Note: the PDK is modified. The flow below ran on ASAP7 with modified .lib files, in which the cells' delays, pin capacitances and power were randomly rescaled. The results are therefore not those of the original ASAP7. The other PDK files (.lef, .gds, wire RC) are unchanged.

## src/rtl/spi_cmd_pkg.sv

```systemverilog
// ============================================================
// spi_cmd_pkg: shared types and header layout for spi_cmd_ctrl
// Revision: 1.0
// ============================================================
`default_nettype none

package spi_cmd_pkg;

    localparam int HDR_WIDTH    = 16;
    localparam int HDR_OP_MSB   = 15;
    localparam int HDR_OP_LSB   = 14;
    localparam int HDR_ADDR_MSB = 13;
    localparam int HDR_ADDR_LSB = 8;
    localparam int HDR_LEN_MSB  = 7;
    localparam int HDR_LEN_LSB  = 0;
    localparam int CNT_WIDTH    = 8;

    typedef enum logic [1:0] {
        OP_ILL    = 2'b00,
        OP_WRITE  = 2'b01,
        OP_READ   = 2'b10,
        OP_STATUS = 2'b11
    } opcode_e;

    typedef enum logic [2:0] {
        IDLE    = 3'd0,
        WR_DATA = 3'd1,
        WR_REG  = 3'd2,
        RD_REG  = 3'd3,
        TX_LOAD = 3'd4,
        TX_WAIT = 3'd5,
        TX_GAP  = 3'd6,
        DRAIN   = 3'd7
    } state_e;

    typedef struct packed {
        opcode_e                           op;
        logic [HDR_ADDR_MSB:HDR_ADDR_LSB]  addr;
        logic [HDR_LEN_MSB:HDR_LEN_LSB]    len;
    } header_t;

    function automatic logic [CNT_WIDTH-1:0] sat_inc(input logic [CNT_WIDTH-1:0] v);
        return (v == {CNT_WIDTH{1'b1}}) ? v : v + 1'b1;
    endfunction

endpackage

`default_nettype wire

```

## src/rtl/sync_2ff.sv

```systemverilog
// ============================================================
// sync_2ff: generic two-flop synchronizer with reset value
// Revision: 1.0
// ============================================================
`default_nettype none

module sync_2ff #(
    parameter int               WIDTH   = 1,
    parameter logic [WIDTH-1:0] RST_VAL = '0
) (
    input  logic             clk,
    input  logic             rst_n,
    input  logic [WIDTH-1:0] d,
    output logic [WIDTH-1:0] q
);

    logic [WIDTH-1:0] meta;

    always_ff @(posedge clk or negedge rst_n) begin
        if (!rst_n) begin
            meta <= RST_VAL;
            q    <= RST_VAL;
        end else begin
            meta <= d;
            q    <= meta;
        end
    end

endmodule

`default_nettype wire

```

## src/rtl/spi_cmd_ctrl.sv

```systemverilog
// ============================================================
// spi_cmd_ctrl: SPI header-driven register burst sequencer
// Revision: 1.0
// ============================================================
`default_nettype none

module spi_cmd_ctrl
    import spi_cmd_pkg::*;
#(
    parameter int DATA_SIZE  = 16,
    parameter int ADDR_WIDTH = 6,
    parameter int LEN_WIDTH  = 8,
    parameter int GAP_CYCLES = 2
) (
    input  logic                  clk,
    input  logic                  rst_n,
    input  logic                  cs,
    input  logic                  rx_valid,
    input  logic [DATA_SIZE-1:0]  rx_data,
    output logic                  tx_valid,
    output logic [DATA_SIZE-1:0]  tx_data,
    input  logic                  tx_ready,
    output logic                  reg_req,
    output logic                  reg_we,
    output logic [ADDR_WIDTH-1:0] reg_addr,
    output logic [DATA_SIZE-1:0]  reg_wdata,
    input  logic [DATA_SIZE-1:0]  reg_rdata,
    input  logic                  reg_ack,
    output logic                  busy
);

    localparam int GW = (GAP_CYCLES > 1) ? $clog2(GAP_CYCLES) : 1;

    state_e                 state;
    logic                   cs_s;
    logic                   cs_s_q;
    logic                   rx_v1;
    logic                   rx_v2;
    logic [LEN_WIDTH-1:0]   remaining;
    logic [CNT_WIDTH-1:0]   frame_cnt;
    logic [CNT_WIDTH-1:0]   err_cnt;
    logic [GW-1:0]          gap_cnt;
    logic                   is_status;
    logic                   overrun;
    logic                   abort_pend;

    header_t                hdr;
    logic                   word_evt;
    logic                   cs_rise;
    logic                   abort_now;
    logic                   ovr_now;
    logic                   ill_now;
    logic                   err_inc;
    logic                   stop;
    logic                   last_word;
    logic                   gap_done;

    sync_2ff #(
        .WIDTH   (1),
        .RST_VAL (1'b1)
    ) u_cs_sync (
        .clk   (clk),
        .rst_n (rst_n),
        .d     (cs),
        .q     (cs_s)
    );

    assign hdr  = rx_data[HDR_WIDTH-1:0];
    assign busy = (state != IDLE);

    always_comb begin
        word_evt  = rx_v1 & ~rx_v2 & ~cs_s;
        cs_rise   = cs_s & ~cs_s_q;
        abort_now = cs_rise && (state != IDLE) && (state != DRAIN);
        ovr_now   = word_evt && (state == WR_REG) && !overrun && !abort_pend;
        ill_now   = word_evt && (state == IDLE) &&
                    ((hdr.op == OP_ILL) || ((hdr.op != OP_STATUS) && (hdr.len == '0)));
        // A frame contributes at most one error, whichever is seen first
        err_inc   = ill_now | ovr_now | (abort_now & ~overrun & ~abort_pend);
        stop      = abort_now | abort_pend;
        last_word = (remaining == LEN_WIDTH'(1));
        gap_done  = (int'(gap_cnt) + 1 >= GAP_CYCLES);
    end

    always_ff @(posedge clk or negedge rst_n) begin
        if (!rst_n) begin
            state      <= IDLE;
            cs_s_q     <= 1'b1;
            rx_v1      <= 1'b0;
            rx_v2      <= 1'b0;
            remaining  <= '0;
            frame_cnt  <= '0;
            err_cnt    <= '0;
            gap_cnt    <= '0;
            is_status  <= 1'b0;
            overrun    <= 1'b0;
            abort_pend <= 1'b0;
            tx_valid   <= 1'b0;
            tx_data    <= '0;
            reg_req    <= 1'b0;
            reg_we     <= 1'b0;
            reg_addr   <= '0;
            reg_wdata  <= '0;
        end else begin
            rx_v1  <= rx_valid;
            rx_v2  <= rx_v1;
            cs_s_q <= cs_s;

            if (err_inc) err_cnt <= sat_inc(err_cnt);
            if (ovr_now) overrun <= 1'b1;

            case (state)
                IDLE: begin
                    overrun    <= 1'b0;
                    abort_pend <= 1'b0;
                    if (word_evt) begin
                        reg_addr  <= ADDR_WIDTH'(hdr.addr);
                        remaining <= LEN_WIDTH'(hdr.len);
                        is_status <= 1'b0;
                        if (ill_now) begin
                            state <= DRAIN;
                        end else if (hdr.op == OP_WRITE) begin
                            state <= WR_DATA;
                        end else if (hdr.op == OP_READ) begin
                            reg_req <= 1'b1;
                            reg_we  <= 1'b0;
                            state   <= RD_REG;
                        end else begin
                            // tx_valid is raised on entry so it appears one cycle after the trigger
                            is_status <= 1'b1;
                            tx_data   <= DATA_SIZE'({frame_cnt, err_cnt});
                            tx_valid  <= 1'b1;
                            state     <= TX_LOAD;
                        end
                    end
                end

                WR_DATA: begin
                    if (abort_now) begin
                        state <= IDLE;
                    end else if (word_evt) begin
                        reg_wdata <= rx_data;
                        reg_req   <= 1'b1;
                        reg_we    <= 1'b1;
                        state     <= WR_REG;
                    end
                end

                WR_REG: begin
                    if (abort_now) abort_pend <= 1'b1;
                    if (reg_ack) begin
                        reg_req   <= 1'b0;
                        reg_addr  <= reg_addr + ADDR_WIDTH'(1);
                        remaining <= remaining - LEN_WIDTH'(1);
                        if (stop) begin
                            state <= IDLE;
                        end else if (overrun || ovr_now) begin
                            state <= DRAIN;
                        end else if (last_word) begin
                            frame_cnt <= sat_inc(frame_cnt);
                            state     <= IDLE;
                        end else begin
                            state <= WR_DATA;
                        end
                    end
                end

                RD_REG: begin
                    if (abort_now) abort_pend <= 1'b1;
                    if (reg_ack) begin
                        reg_req <= 1'b0;
                        if (stop) begin
                            state <= IDLE;
                        end else begin
                            tx_data  <= reg_rdata;
                            tx_valid <= 1'b1;
                            state    <= TX_LOAD;
                        end
                    end
                end

                TX_LOAD: begin
                    if (abort_now) begin
                        tx_valid <= 1'b0;
                        state    <= IDLE;
                    end else begin
                        state <= TX_WAIT;
                    end
                end

                TX_WAIT: begin
                    if (abort_now) begin
                        tx_valid <= 1'b0;
                        state    <= IDLE;
                    end else if (tx_ready) begin
                        tx_valid <= 1'b0;
                        gap_cnt  <= '0;
                        state    <= TX_GAP;
                    end
                end

                TX_GAP: begin
                    if (abort_now) begin
                        state <= IDLE;
                    end else if (gap_done) begin
                        gap_cnt <= '0;
                        if (is_status) begin
                            frame_cnt <= sat_inc(frame_cnt);
                            state     <= IDLE;
                        end else begin
                            reg_addr  <= reg_addr + ADDR_WIDTH'(1);
                            remaining <= remaining - LEN_WIDTH'(1);
                            if (last_word) begin
                                frame_cnt <= sat_inc(frame_cnt);
                                state     <= IDLE;
                            end else begin
                                reg_req <= 1'b1;
                                reg_we  <= 1'b0;
                                state   <= RD_REG;
                            end
                        end
                    end else begin
                        gap_cnt <= gap_cnt + GW'(1);
                    end
                end

                DRAIN: begin
                    if (cs_s) state <= IDLE;
                end

                default: state <= IDLE;
            endcase
        end
    end

endmodule

`default_nettype wire
```

## config.mk

```make
export PLATFORM = asap7
export DESIGN_NAME = spi_cmd_ctrl
export DESIGN_NICKNAME = d
export VERILOG_FILES = /design/src/rtl/spi_cmd_pkg.sv /design/src/rtl/sync_2ff.sv /design/src/rtl/spi_cmd_ctrl.sv
export SDC_FILE = /design/constraint.sdc
export NUM_CORES = 1
export LEC_CHECK = 0
export BUFFER_PORTS_ARGS = -buffer_cell BUFx2_ASAP7_75t_R
export CAP_MARGIN = 20
export CORE_AREA = 1.2 1.2 9.7 16.1
export CORNER = WC
export DETAILED_ROUTE_END_ITERATION = 8
export DIE_AREA = 0 0 10.9 17.3
export HOLD_SLACK_MARGIN = 8.0
export PLACE_DENSITY_LB_ADDON = 0.2
export SETUP_SLACK_MARGIN = 20.0
export SLEW_MARGIN = 10
export SYNTH_ARGS = -nofsm -noshare
export SYNTH_HDL_FRONTEND = slang
export SYNTH_SLANG_ARGS = --single-unit
export WC_NLDM_LIB_FILES = /design/modified/asap7sc7p5t_AO_RVT_SS_nldm_211120.lib /design/modified/asap7sc7p5t_INVBUF_RVT_SS_nldm_220122.lib /design/modified/asap7sc7p5t_OA_RVT_SS_nldm_211120.lib /design/modified/asap7sc7p5t_SIMPLE_RVT_SS_nldm_211120.lib /design/modified/asap7sc7p5t_SEQ_RVT_SS_nldm_220123.lib
```

## constraint.sdc

```tcl
# times in ps, capacitances in fF
create_clock -name clk -period 1270 [get_ports clk]
set_clock_uncertainty 20 [all_clocks]
set_input_delay 0 -clock clk [delete_from_list [all_inputs] [get_ports clk]]
set_output_delay 0 -clock clk [all_outputs]
set_load 2 [all_outputs]
```

## asap7_excerpts/config.mk

```make
# Some lines of asap7/config.mk
# The design's config.mk overrides what is set with ?=.
export DONT_USE_CELLS          = *x1p*_ASAP7* *xp*_ASAP7*
export DONT_USE_CELLS          += SDF* ICG*
export IO_PLACER_H             ?= M4
export IO_PLACER_V             ?= M5
export MIN_ROUTING_LAYER       ?= M2
export MIN_CLK_ROUTING_LAYER   ?= M4
export MAX_ROUTING_LAYER       ?= M7
```

## asap7_excerpts/tech.lef

```lef
# Some lines of asap7/lef/asap7_tech_1x_201209.lef
LAYER M1
  TYPE ROUTING ;
  DIRECTION VERTICAL ;
  PITCH 0.036 ;
  WIDTH 0.018 ;
END M1
LAYER M2
  TYPE ROUTING ;
  DIRECTION HORIZONTAL ;
  WIDTH 0.018 ;
  PITCH 0.045 0.036 ;
END M2
LAYER M3
  TYPE ROUTING ;
  DIRECTION VERTICAL ;
  PITCH 0.036 ;
  WIDTH 0.018 ;
END M3
LAYER M4
  TYPE ROUTING ;
  DIRECTION HORIZONTAL ;
  PITCH 0.048 ;
  WIDTH 0.024 ;
END M4
LAYER M5
  TYPE ROUTING ;
  DIRECTION VERTICAL ;
  PITCH 0.048 ;
  WIDTH 0.024 ;
END M5
LAYER M6
  TYPE ROUTING ;
  DIRECTION HORIZONTAL ;
  PITCH 0.064 ;
  WIDTH 0.032 ;
END M6
LAYER M7
  TYPE ROUTING ;
  DIRECTION VERTICAL ;
  PITCH 0.064 ;
  WIDTH 0.032 ;
  TYPE ROUTING ;
  DIRECTION VERTICAL ;
END M7
# Some lines of asap7/lef/asap7sc7p5t_28_R_1x_220121a.lef
SITE asap7sc7p5t
  CLASS CORE ;
  SIZE 0.054 BY 0.270 ;
END asap7sc7p5t
```

## asap7_excerpts/setRC.tcl

```tcl
# Some lines of asap7/setRC.tcl
# kohm/um and fF/um, for estimates until the routed wires are extracted.
set_layer_rc -layer M2 -resistance 4.62311E-02 -capacitance 1.84542E-01
set_layer_rc -layer M3 -resistance 3.63251E-02 -capacitance 1.53955E-01
set_layer_rc -layer M4 -resistance 2.03083E-02 -capacitance 1.89434E-01
set_layer_rc -layer M5 -resistance 1.93005E-02 -capacitance 1.71593E-01
set_layer_rc -layer M6 -resistance 1.18619E-02 -capacitance 1.76146E-01
set_layer_rc -layer M7 -resistance 1.25311E-02 -capacitance 1.47030E-01
set_wire_rc -signal -resistance 3.23151E-02 -capacitance 1.73323E-01
set_wire_rc -clock -resistance 5.13971E-02 -capacitance 1.44549E-01
```

## asap7_excerpts/modified/cells.lib

```liberty
/* modified .lib: these are not the original PDK's values */
/* An excerpt, not the whole library; the values are the modified ones that the flow read. It holds,
   for a selection of cell families, the type with the most instances after synthesis of run 1. Some
   cells of the worst setup path after synthesis of run 1 are included. Some of that path's arcs
   have their delay table, with only the index points near the path's slews and loads. Of an arc's
   conditions, only those that set its delay on the path are kept. Further tables are examples, with
   their first few index points only. Units and nominal conditions, the same in each file, are given
   once. Everything else is left out. */
/* /design/modified/asap7sc7p5t_AO_RVT_SS_nldm_211120.lib (modified) */
library (asap7sc7p5t_AO_RVT_SS_nldm_211120) {
  delay_model : table_lookup;
  capacitive_load_unit (1,ff);
  leakage_power_unit : "1pW";
  time_unit : "1ps";
  voltage_unit : "1V";
  input_threshold_pct_fall : 50;
  input_threshold_pct_rise : 50;
  nom_voltage : 0.63;
  output_threshold_pct_fall : 50;
  output_threshold_pct_rise : 50;
  slew_lower_threshold_pct_fall : 10;
  slew_lower_threshold_pct_rise : 10;
  slew_upper_threshold_pct_fall : 90;
  slew_upper_threshold_pct_rise : 90;
  lu_table_template (delay_template_7x7_x1) {
    variable_1 : input_net_transition;
    variable_2 : total_output_net_capacitance;
  }
  power_lut_template (power_template_7x7_x1) {
    variable_1 : input_transition_time;
    variable_2 : total_output_net_capacitance;
  }
  cell (AO21x1_ASAP7_75t_R) {
    area : 0.08748;
    leakage_power () {
      value : 4308.04;
    }
    pin (Y) {
      direction : output;
      function : "(A1 * A2) + (B)";
      timing () {
        related_pin : "A1";
        timing_sense : positive_unate;
        timing_type : combinational;
        cell_rise (delay_template_7x7_x1) {
          index_1 ("5, 10");
          index_2 ("0.72, 1.44");
          values ( \
            "35.8144, 43.4354", \
            "37.6471, 45.2727" \
          );
        }
      }
      internal_power () {
        related_pin : "B";
        when : "(!A1 * !A2)";
        rise_power (power_template_7x7_x1) {
          index_1 ("5, 10");
          index_2 ("0.72, 1.44");
          values ( \
            "0.101558, 0.104889", \
            "0.0986161, 0.102077" \
          );
        }
      }
    }
    pin (A1) {
      direction : input;
      capacitance : 0.45791;
    }
    pin (A2) {
      direction : input;
      capacitance : 0.470144;
    }
    pin (B) {
      direction : input;
      capacitance : 0.470935;
    }
  }
}
/* /design/modified/asap7sc7p5t_INVBUF_RVT_SS_nldm_220122.lib (modified) */
library (asap7sc7p5t_INVBUF_RVT_SS_nldm_211120) {
  lu_table_template (delay_template_7x7_x1) {
    variable_1 : input_net_transition;
    variable_2 : total_output_net_capacitance;
  }
  cell (BUFx2_ASAP7_75t_R) {
    area : 0.0729;
    leakage_power () {
      value : 3658.65;
    }
    pin (Y) {
      direction : output;
      function : "A";
    }
    pin (A) {
      direction : input;
      capacitance : 0.55715;
    }
  }
  cell (BUFx6f_ASAP7_75t_R) {
    area : 0.1458;
    pin (Y) {
      direction : output;
      function : "A";
      timing () {
        related_pin : "A";
        timing_sense : positive_unate;
        timing_type : combinational;
        cell_fall (delay_template_7x7_x1) {
          index_1 ("40, 80");
          index_2 ("5.76, 11.52");
          values ( \
            "33.6227, 38.4525", \
            "42.5565, 47.6744" \
          );
        }
      }
    }
    pin (A) {
      direction : input;
      capacitance : 1.23116;
    }
  }
  cell (INVx1_ASAP7_75t_R) {
    area : 0.04374;
    leakage_power () {
      value : 1336.53;
    }
    pin (Y) {
      direction : output;
      function : "!A";
      timing () {
        related_pin : "A";
        timing_sense : negative_unate;
        timing_type : combinational;
        cell_rise (delay_template_7x7_x1) {
          index_1 ("5, 10");
          index_2 ("0.72, 1.44, 2.88");
          values ( \
            "15.2021, 22.3736, 36.5344", \
            "17.9094, 25.1304, 39.3074" \
          );
        }
      }
    }
    pin (A) {
      direction : input;
      capacitance : 0.497739;
    }
  }
}
/* /design/modified/asap7sc7p5t_OA_RVT_SS_nldm_211120.lib (modified) */
library (asap7sc7p5t_OA_RVT_SS_nldm_211120) {
  lu_table_template (delay_template_7x7_x1) {
    variable_1 : input_net_transition;
    variable_2 : total_output_net_capacitance;
  }
  power_lut_template (power_template_7x7_x1) {
    variable_1 : input_transition_time;
    variable_2 : total_output_net_capacitance;
  }
  cell (OA21x2_ASAP7_75t_R) {
    area : 0.10206;
    leakage_power () {
      value : 4891.53;
    }
    pin (Y) {
      direction : output;
      function : "(A1 * B) + (A2 * B)";
      internal_power () {
        related_pin : "B";
        when : "(!A1 * A2)";
        rise_power (power_template_7x7_x1) {
          index_1 ("5, 10, 20");
          index_2 ("1.44, 2.88, 5.76");
          values ( \
            "0.229882, 0.239981, 0.249389", \
            "0.226666, 0.236409, 0.245979", \
            "0.221233, 0.230056, 0.239613" \
          );
        }
      }
    }
    pin (A1) {
      direction : input;
      capacitance : 0.543785;
    }
    pin (A2) {
      direction : input;
      capacitance : 0.575499;
    }
    pin (B) {
      direction : input;
      capacitance : 0.563504;
    }
  }
  cell (OA31x2_ASAP7_75t_R) {
    area : 0.2187;
    pin (Y) {
      direction : output;
      function : "(A1 * B1) + (A2 * B1) + (A3 * B1)";
      timing () {
        related_pin : "A2";
        timing_sense : positive_unate;
        timing_type : combinational;
        cell_fall (delay_template_7x7_x1) {
          index_1 ("10, 20");
          index_2 ("1.44, 2.88");
          values ( \
            "55.762, 63.7791", \
            "59.1273, 67.1463" \
          );
        }
      }
    }
    pin (A1) {
      direction : input;
      capacitance : 0.870419;
    }
    pin (A2) {
      direction : input;
      capacitance : 0.874934;
    }
    pin (A3) {
      direction : input;
      capacitance : 1.06434;
    }
    pin (B1) {
      direction : input;
      capacitance : 0.494127;
    }
  }
}
/* /design/modified/asap7sc7p5t_SIMPLE_RVT_SS_nldm_211120.lib (modified) */
library (asap7sc7p5t_SIMPLE_RVT_SS_nldm_211120) {
  lu_table_template (delay_template_7x7_x1) {
    variable_1 : input_net_transition;
    variable_2 : total_output_net_capacitance;
  }
  cell (AND2x2_ASAP7_75t_R) {
    area : 0.08748;
    leakage_power () {
      value : 4607.26;
    }
    pin (Y) {
      direction : output;
      function : "(A * B)";
    }
    pin (A) {
      direction : input;
      capacitance : 0.434071;
    }
    pin (B) {
      direction : input;
      capacitance : 0.475676;
    }
  }
  cell (AND4x1_ASAP7_75t_R) {
    area : 0.10206;
    pin (Y) {
      direction : output;
      function : "(A * B * C * D)";
      timing () {
        related_pin : "D";
        timing_sense : positive_unate;
        timing_type : combinational;
        cell_fall (delay_template_7x7_x1) {
          index_1 ("40, 80, 160");
          index_2 ("0.72, 1.44");
          values ( \
            "41.1935, 46.029", \
            "52.4757, 57.5341", \
            "66.9475, 72.36" \
          );
        }
      }
    }
    pin (A) {
      direction : input;
      capacitance : 0.536469;
    }
    pin (B) {
      direction : input;
      capacitance : 0.495613;
    }
    pin (C) {
      direction : input;
      capacitance : 0.49209;
    }
    pin (D) {
      direction : input;
      capacitance : 0.510687;
    }
  }
  cell (NAND2x1_ASAP7_75t_R) {
    area : 0.08748;
    leakage_power () {
      value : 2192.78;
    }
    pin (Y) {
      direction : output;
      function : "(!A) + (!B)";
      timing () {
        related_pin : "A";
        timing_sense : negative_unate;
        timing_type : combinational;
        cell_rise (delay_template_7x7_x1) {
          index_1 ("5, 10");
          index_2 ("0.72, 1.44, 2.88");
          values ( \
            "15.7, 20.6783, 30.4251", \
            "17.4246, 22.4456, 32.2328" \
          );
        }
      }
    }
    pin (A) {
      direction : input;
      capacitance : 1.11913;
    }
    pin (B) {
      direction : input;
      capacitance : 1.11858;
    }
  }
  cell (NOR2x1_ASAP7_75t_R) {
    area : 0.08748;
    leakage_power () {
      value : 3476;
    }
    pin (Y) {
      direction : output;
      function : "(!A * !B)";
      timing () {
        related_pin : "A";
        timing_sense : negative_unate;
        timing_type : combinational;
        cell_rise (delay_template_7x7_x1) {
          index_1 ("5, 10");
          index_2 ("0.72, 1.44");
          values ( \
            "17.152, 22.8716", \
            "19.1595, 24.9215" \
          );
        }
      }
    }
    pin (A) {
      direction : input;
      capacitance : 1.10004;
    }
    pin (B) {
      direction : input;
      capacitance : 1.11812;
    }
  }
  cell (OR3x1_ASAP7_75t_R) {
    area : 0.08748;
    leakage_power () {
      value : 1946.82;
    }
    pin (Y) {
      direction : output;
      function : "(A) + (B) + (C)";
    }
    pin (A) {
      direction : input;
      capacitance : 0.669998;
    }
    pin (B) {
      direction : input;
      capacitance : 0.623302;
    }
    pin (C) {
      direction : input;
      capacitance : 0.623937;
    }
  }
  cell (OR5x1_ASAP7_75t_R) {
    area : 0.11664;
    pin (Y) {
      direction : output;
      function : "(A) + (B) + (C) + (D) + (E)";
      timing () {
        related_pin : "E";
        timing_sense : positive_unate;
        timing_type : combinational;
        cell_fall (delay_template_7x7_x1) {
          index_1 ("20, 40, 80");
          index_2 ("0.72, 1.44, 2.88");
          values ( \
            "106.147, 116.344, 132.438", \
            "110.587, 120.779, 136.915", \
            "118.041, 128.194, 144.264" \
          );
        }
      }
    }
    pin (A) {
      direction : input;
      capacitance : 0.589331;
    }
    pin (B) {
      direction : input;
      capacitance : 0.530382;
    }
    pin (C) {
      direction : input;
      capacitance : 0.528497;
    }
    pin (D) {
      direction : input;
      capacitance : 0.530058;
    }
    pin (E) {
      direction : input;
      capacitance : 0.575437;
    }
  }
  cell (TIEHIx1_ASAP7_75t_R) {
    area : 0.04374;
    leakage_power () {
      value : 2.5166;
    }
    pin (H) {
      direction : output;
      function : "1";
    }
  }
  cell (XOR2x2_ASAP7_75t_R) {
    area : 0.16038;
    leakage_power () {
      value : 5957.67;
    }
    pin (Y) {
      direction : output;
      function : "(A * !B) + (!A * B)";
      timing () {
        related_pin : "B";
        timing_sense : negative_unate;
        timing_type : combinational;
        when : "A";
        cell_rise (delay_template_7x7_x1) {
          index_1 ("20, 40, 80, 160");
          index_2 ("1.44, 2.88");
          values ( \
            "55.4234, 61.6458", \
            "62.3306, 68.5359", \
            "72.6315, 78.8212", \
            "87.2003, 93.4601" \
          );
        }
      }
    }
    pin (A) {
      direction : input;
      capacitance : 0.79642;
    }
    pin (B) {
      direction : input;
      capacitance : 0.847087;
    }
  }
}
/* /design/modified/asap7sc7p5t_SEQ_RVT_SS_nldm_220123.lib (modified) */
library (asap7sc7p5t_SEQ_RVT_SS_nldm_220123) {
  lu_table_template (delay_template_7x7) {
    variable_1 : input_net_transition;
    variable_2 : total_output_net_capacitance;
  }
  power_lut_template (passive_power_template_7x1) {
    variable_1 : input_transition_time;
  }
  cell (DFFASRHQNx1_ASAP7_75t_R) {
    area : 0.37908;
    leakage_power () {
      value : 7728.47;
    }
    pin (QN) {
      direction : output;
      function : "IQN";
      timing () {
        related_pin : "CLK";
        timing_sense : non_unate;
        timing_type : rising_edge;
        cell_fall (delay_template_7x7) {
          index_1 ("5, 10");
          index_2 ("1.44, 2.88");
          values ( \
            "118.402, 137.14", \
            "120.848, 139.59" \
          );
        }
      }
    }
    pin (CLK) {
      direction : input;
      capacitance : 0.438322;
      internal_power () {
        when : "(!D * !RESETN * !SETN * !QN)";
        rise_power (passive_power_template_7x1) {
          index_1 ("5, 10, 20");
          values ( \
            "0.216513, 0.21491, 0.21237" \
          );
        }
      }
    }
    pin (D) {
      direction : input;
      capacitance : 0.533089;
    }
    pin (RESETN) {
      direction : input;
      capacitance : 0.711065;
    }
    pin (SETN) {
      direction : input;
      capacitance : 1.03667;
    }
    ff (IQN,IQNN) {
      clear : "!SETN";
      clocked_on : "CLK";
      next_state : "!D";
      preset : "!RESETN";
    }
  }
}
```

(results with the modified .lib)
-- The excerpt's cells in the synthesized netlist of run 1
- cells by type (cell ; number ; area (um2)):
    DFFASRHQNx1 ; 77 ; 29.189
    INVx1 ; 68 ; 2.974
    AO21x1 ; 61 ; 5.336
    OA21x2 ; 35 ; 3.572
    NOR2x1 ; 35 ; 3.062
    NAND2x1 ; 30 ; 2.624
    BUFx2 ; 22 ; 1.604
    AND2x2 ; 18 ; 1.575
    OR3x1 ; 16 ; 1.400
    AND4x1 ; 9 ; 0.919
    OR5x1 ; 4 ; 0.467
    XOR2x2 ; 3 ; 0.481
    BUFx6f ; 3 ; 0.437
    OA31x2 ; 1 ; 0.219
    TIEHIx1 ; 1 ; 0.044
    other types (28) ; 109 ; 12.510
    total ; 492 ; 66.412

-- Slew, load and delay along the worst setup path after synthesis of run 1
OpenSTA, ideal clock, no wires.
- path kind: register to register
- launch clock arrival: 0.0 ps
- arcs (cell ; timing arc ; edge in and out ; input transition (ps) ; fanout ; load capacitance (fF) ; arc delay (ps)):
    DFFASRHQNx1 ; CLK -> QN ; rise -> fall ; 0.0 ; 4 ; 2.82 ; 133.9
    BUFx6f ; A -> Y ; fall -> fall ; 78.5 ; 10 ; 7.50 ; 43.8
    OR3x1 ; C -> Y ; fall -> fall ; 19.4 ; 3 ; 1.89 ; 78.5
    AND4x1 ; D -> Y ; fall -> fall ; 46.2 ; 1 ; 0.87 ; 44.0
    OA31x2 ; A2 -> Y ; fall -> fall ; 19.1 ; 2 ; 1.77 ; 60.6
    OR3x2 ; A -> Y ; fall -> fall ; 32.9 ; 5 ; 3.55 ; 95.3
    OR5x1 ; E -> Y ; fall -> fall ; 49.2 ; 1 ; 0.84 ; 114.0
    XOR2x2 ; B -> Y ; fall -> rise ; 41.0 ; 1 ; 0.53 ; 58.7
- data arrival time: 628.8 ps
- data required time: 1204.2 ps
- slack: 575.4 ps

(results with the modified .lib)
==> reports/results.ini, run 1 <==
[status]
status = finished, final reports clean

[final_layout]
nFillCells = 633
syn2layout_area_growth_pct = 30.56
diodes = 0
postLayoutCoreUtil = 0.7060
fin_cells = 856
nets = 781
drive_above_1_share = 0.3890
fin_area_sq_um = 86.71

[timing]
setup_ws_ps = 404.8
max_freq_mhz = 1156
maxSlewViolCount = 0
max-slew-margin-rel = 0.2615
rsz0062_at_grt = no
setup_viol = 0
hold_viol_final = 0
timing.hold.ws_ps = 10.78
min_period_ps = 865.2
finalSetupTns_ps = 0
final.period_utilization = 0.6812
worst_pin_slew_ps = 236.3

[placement]
placed_cells = 734
place.gp.congestion = 0.5874
io_buffers = 79
dpl_worst_slack_ps = 419.0
hpwl_microns = 1084
placed_cell_area_sq_um = 76.84

[yosys]
yosysUniqueCellTypes = 43
ys_seq_area_frac = 0.4395
ys_top_cells_by_area = DFFASRHQNx1 (44%), AO21x1 (8.0%), OA21x2 (5.4%)
synthFlopType = DFFASRHQNx1
syn_area_sq_um = 66.41
synth_top_area_frac = 0.4395
synth-seq-cells = 77
yosysTopAreaCell = DFFASRHQNx1
ys_async_sr_fraction = 1.000
syn_area_per_cell_sq_um = 0.1350
yosysWarnings = 1
syn_inst = 492
yosys-top-cells-count = DFFASRHQNx1 (77), INVx1 (68), AO21x1 (61)
synth.most_common_cell = DFFASRHQNx1

[power]
p_sw_frac = 0.3757
intPower_mw = 0.2179
leakagePower_nw = 1731
total_power_mw = 0.3518
p_sw_mw = 0.1322
clockPowerShare = 0.110
vdd_drop_max_mv = 1.030
pwr-share-comb = 0.582
seqPwrFrac = 0.308
power.density_nw_per_um2 = 4057

[global_route]
grt_start_max_net_pins = 47
overflow = 0
grt_pass1_wl_microns = 2552
track_usage = 0.1024
grt_pass1_vias = 5338

[clocking]
cts_root_buf = BUFx4
clk_pin_slew_ps = 33
cts_sinks = 77
cts.path.max_buffers = 2
clock_latency_ps = 82
cts.htree.levels = 3
cts_tree = built
cts_setup_buffers = 0
cts_made_buffers = 9
ctsHoldBuffers = 105

[setup_path]
start_kind = register
required_ps = 1292
rrSetupSlack_ps = 405
worstSetupPathType = register to register
worstReg2RegEnd = tx_data[11]
r2r_start = state[0]
worstPathMaxFanout = 32
crit_start = state[0]
endpoint_kind = register
worstPathArrival_ps = 887
rr_worst_depth = 6

[die]
num_rows = 54
fp.dieH_microns = 17.30
die_area_sq_um = 188.6
core_sq_um = 122.8
ioPinCount = 80
start_util = 0.5407
die-width_microns = 10.90

[detailed_routing]
via_count = 5587
drtIter0Drc = 166
wirelength_microns = 1593
ant_nets = 0
wire_per_inst_microns = 1.861
firstDrtPassIters = 4
viasPerCell = 6.527
drc = 0

[job]
maxCapViolCount = 0

[min_path]
hold_path_class = primary input to asynchronous set/reset pin

[worst max path at each step]
stage | endpoint | slack [ps] | depth (start not counted)
global placement | tx_data[12] | 428 | 6
detailed placement | tx_data[11] | 419 | 6
floorplan | frame_cnt[4] | 575 | 7
CTS | tx_data[11] | 415 | 6
global route | tx_data[10] | 389 | 6
finish | tx_data[11] | 405 | 6
[area by class of cell]
class	count	area, sq um	share of cell area
tie	77	3.368	0.03884
multi-input combinational	314	31.58	0.3642
clock buffer	11	1.268	0.01463
clock inverter	5	0.6707	0.007735
timing repair buffer	192	14.22	0.1639
tap	108	3.149	0.03632
sequential	77	29.19	0.3366
inverter	72	3.266	0.03767
[critical path, stage by stage (launching register included)]
cell         delay [ps]
DFFASRHQNx1         215
AND3x2              130
AND5x1               90
AO32x2               90
OR5x1                64
BUFx2               104
OA21x2              102
[flip-flops by register name (all words and copies together) (netlist names), 3 cells and up]
register,count
tx_data,16
frame_cnt,8
reg_addr,6
state,3
err_cnt,8
remaining,8
reg_wdata,16
[layer usage]
| metal | wire length [microns] | vias up | part of all wire | track usage |
|---|---|---|---|---|
| M6 | 0 | 0 | 0 | 0 |
| M7 | 0 | - | 0 | 0 |
| M4 | 144 | 78 | 0.090 | 0.02344 |
| M5 | 83 | 0 | 0.052 | 0.04243 |
| M2 | 489 | 3018 | 0.31 | 0.1952 |
| M1 | - | 2104 | - | - |
| M3 | 874 | 387 | 0.55 | 0.2331 |
[cell usage in the layout, fill, tap and decap left out, types with 7 or more instances in the layout]
| cell | count |
|---|---|
| AND2x2 | 18 |
| AND3x1 | 17 |
| AND4x1 | 9 |
| AO21x1 | 61 |
| AOI21x1 | 13 |
| BUFx2 | 189 |
| BUFx4 | 9 |
| DFFASRHQNx1 | 77 |
| INVx1 | 69 |
| NAND2x1 | 30 |
| NOR2x1 | 35 |
| OA21x2 | 35 |
| OAI21x1 | 7 |
| OR2x2 | 9 |
| OR3x1 | 16 |
| OR4x1 | 11 |
| TIEHIx1 | 77 |
[kinds of logic (layout without fill, tap and decap cells)]
kind of cell / after synthesis / in the layout / share of synthesized area
AO/OA/AOI/OAI: 148 / 148 / 0.2380
buffers and inverters: 100 / 280 / 0.08430
AND/OR/NAND/NOR: 162 / 162 / 0.2279
flip-flops: 77 / 77 / 0.4395
other: 1 / 77 / 0.0006586
XOR/XNOR: 4 / 4 / 0.009660
[power by group through the flow]
stage / clock, mW / combinational [mW] / sequential, mW
final: 0.0389 / 0.205 / 0.108
after floorplan: 0 / 0.169 / 0.103
after global routing: 0.0406 / 0.213 / 0.110
after detailed placement: 0 / 0.193 / 0.109
after CTS: 0.0391 / 0.203 / 0.108
after global placement: 0 / 0.190 / 0.109
(Power assumes the default switching activity.)
==> inputs of run 2 (changes only) <==
--- a/config.mk
+++ b/config.mk
@@ -5,12 +5,13 @@
 export SDC_FILE = /design/constraint.sdc
 export NUM_CORES = 1
 export LEC_CHECK = 0
+export ABC_AREA = 1
 export BUFFER_PORTS_ARGS = -buffer_cell BUFx2_ASAP7_75t_R
 export CAP_MARGIN = 20
-export CORE_AREA = 1.2 1.2 9.7 16.1
+export CORE_AREA = 1.2 1.2 10.4 17.3
 export CORNER = WC
 export DETAILED_ROUTE_END_ITERATION = 8
-export DIE_AREA = 0 0 10.9 17.3
+export DIE_AREA = 0 0 11.6 18.5
 export HOLD_SLACK_MARGIN = 8.0
 export PLACE_DENSITY_LB_ADDON = 0.2
 export SETUP_SLACK_MARGIN = 20.0
==> constraint.sdc (replaced) <==
# times in ps, capacitances in fF
create_clock -name clk -period 750 [get_ports clk]
set_clock_uncertainty 20 [all_clocks]
set_input_delay 0 -clock clk [delete_from_list [all_inputs] [get_ports clk]]
set_output_delay 0 -clock clk [all_outputs]
set_load 2 [all_outputs]
(results with the modified .lib)
==> reports/results.ini, run 2 <==
[yosys]
syn_inst = 581
synthFlopType = DFFASRHQNx1
yosysTopAreaCell = DFFASRHQNx1
ys_async_sr_fraction = 1.000
yosysWarnings = 1
syn_area_per_cell_sq_um = 0.1298
syn_area_sq_um = 75.42
yosys-top-cells-count = NAND2x1 (114), DFFASRHQNx1 (77), INVx1 (77)
synth-seq-cells = 77
synth_top_area_frac = 0.3870
ys_seq_area_frac = 0.3870
yosysUniqueCellTypes = 34
ys_top_cells_by_area = DFFASRHQNx1 (39%), NAND2x1 (13%), AO21x1 (7.0%)
synth.most_common_cell = NAND2x1

[final_layout]
layout_commonest_cell = BUFx2
final_cell_mix = BUFx2 (195), NAND2x1 (114), DFFASRHQNx1 (77), TIEHIx1 (77), INVx1 (75)
top_regs = reg_wdata (16), tx_data (16)
drive_above_1_share = 0.3259
syn2layout_area_growth_pct = 27.99
nFillCells = 829
nets = 880
diodes = 0

[power]
leakagePower_nw = 1947
power.density_nw_per_um2 = 6941
total_power_mw = 0.6701
vdd_drop_max_mv = 2.090

[detailed_routing]
wirelength_microns = 1557
wire_per_inst_microns = 1.613
wl_m2_microns = 497
viasPerCell = 5.822
routed-wl-m3_microns = 887
drc = 0
via_count = 5618
ant_nets = 0
wl_m4_microns = 109
firstDrtPassIters = 3
drtIter0Drc = 69

[global_route]
grt_pass1_vias = 5620
track_usage = 0.09052
grt_start_max_net_pins = 43
overflow = 0
grt_pass1_wl_microns = 2558

[min_path]
hold_path_class = primary input to register
holdPathEnd = remaining[4]
holdPathStages = 5
hold_start = rx_data[4]

[setup_path]
worstPathMaxFanout = 17
worstSetupPathType = register to register
rr_worst_depth = 10
r2r_start = state[1]
worstReg2RegEnd = tx_data[2]
worstPathArrival_ps = 725
endpoint_kind = register
start_kind = register
rrSetupSlack_ps = 47
required_ps = 772

[clocking]
cts_sinks = 77
ctsHoldBuffers = 101
cts_tree = built
clock_latency_ps = 81
cts_setup_buffers = 0
cts_made_buffers = 9
cts.htree.levels = 3
cts.path.max_buffers = 2
cts_root_buf = BUFx4
post_cts_resized = 0
clk_pin_slew_ps = 32

[timing]
final.period_utilization = 0.9367
max_freq_mhz = 1423
finalSetupTns_ps = 0
worst_pin_slew_ps = 220.2
max-slew-margin-rel = 0.3118
min_period_ps = 702.5
hold_viol_final = 0
maxSlewViolCount = 0
rsz0062_at_grt = no
setup_viol = 0

[placement]
place.gp.congestion = 0.5787
io_buffers = 79
hpwl_microns = 1183

[die]
fp.dieH_microns = 18.50
ioPinCount = 80
die_area_sq_um = 214.6
start_util = 0.5188
core_sq_um = 145.4
num_rows = 59
die-width_microns = 11.60

[status]
status = finished, final reports clean

[job]
maxCapViolCount = 0

-- run 2: area by class of cell --
class                           count  area [sq um]  share of cell area
Multi-Input combinational cell    393         40.05              0.4149
Clock buffer                       12         1.473             0.01525
Tie cell                           77         3.368             0.03489
Inverter                           86         4.068             0.04214
Tap cell                          118         3.441             0.03564
Sequential cell                    77         29.19              0.3024
Clock inverter                      4        0.4082            0.004229
Timing Repair Buffer              198         14.54              0.1506
-- run 2: metrics by stage --
stage	area, sq um	utilization	instances	hold WS, ps	worst slack (ps)
6_report	96.53	0.6640	965	10.39	47.46
5_1_grt	96.53	0.6640	965	9.044	21.88
4_1_cts	96.53	0.6640	965	9.544	49.57
3_5_place_dp	87.29	0.6004	848	-21.93	51.10
3_3_place_gp	87.29	0.6004	848	-21.68	57.66
2_1_floorplan	78.75	-	657	-76.55	58.54
-- run 2: cells by family (layout without fill, tap and decap cells) --
logic type | after synthesis | after routing | synth area share
buf+inv | 110 | 300 | 0.08138
other cells | 1 | 77 | 0.0005799
flops | 77 | 77 | 0.3870
compound gates | 102 | 102 | 0.1355
xor+xnor | 17 | 17 | 0.03615
simple gates | 274 | 274 | 0.3594
-- run 2: critical path, stage by stage, from the launching register on --
cell         delay (ps)
DFFASRHQNx1         139
INVx2                35
BUFx2                58
AND3x1               88
NAND2x1              35
NAND2x1              32
AOI21x1              39
AND2x2               58
NAND2x2              88
NAND2x1              41
NAND2x1              27
-- run 2: worst max-delay path by stage --
stage	startpoint	endpoint	slack [ps]	cells past startpoint
floorplan	state[1]	tx_data[10]	59	11
global placement	state[2]	reg_addr[5]	58	10
detailed placement	state[1]	tx_data[2]	51	10
CTS	state[1]	tx_data[2]	50	10
global route	state[2]	reg_addr[5]	22	10
finish	state[1]	tx_data[2]	47	10
-- run 2: per-layer routing --
layer | global-route usage | part of all wire | vias up
M4 | 0.02248 | 0.070 | 57
M3 | 0.2153 | 0.57 | 236
M7 | 0 | 0 | -
M5 | 0.03045 | 0.040 | 0
M6 | 0 | 0 | 0
M2 | 0.1675 | 0.32 | 3062
M1 | - | - | 2263
-- run 2: report_power, final --
group	internal (mW)	leakage (nW)	switching [mW]
logic	0.200	1550	0.231
clock network	0.0337	63.2	0.0352
registers	0.143	331	0.0253
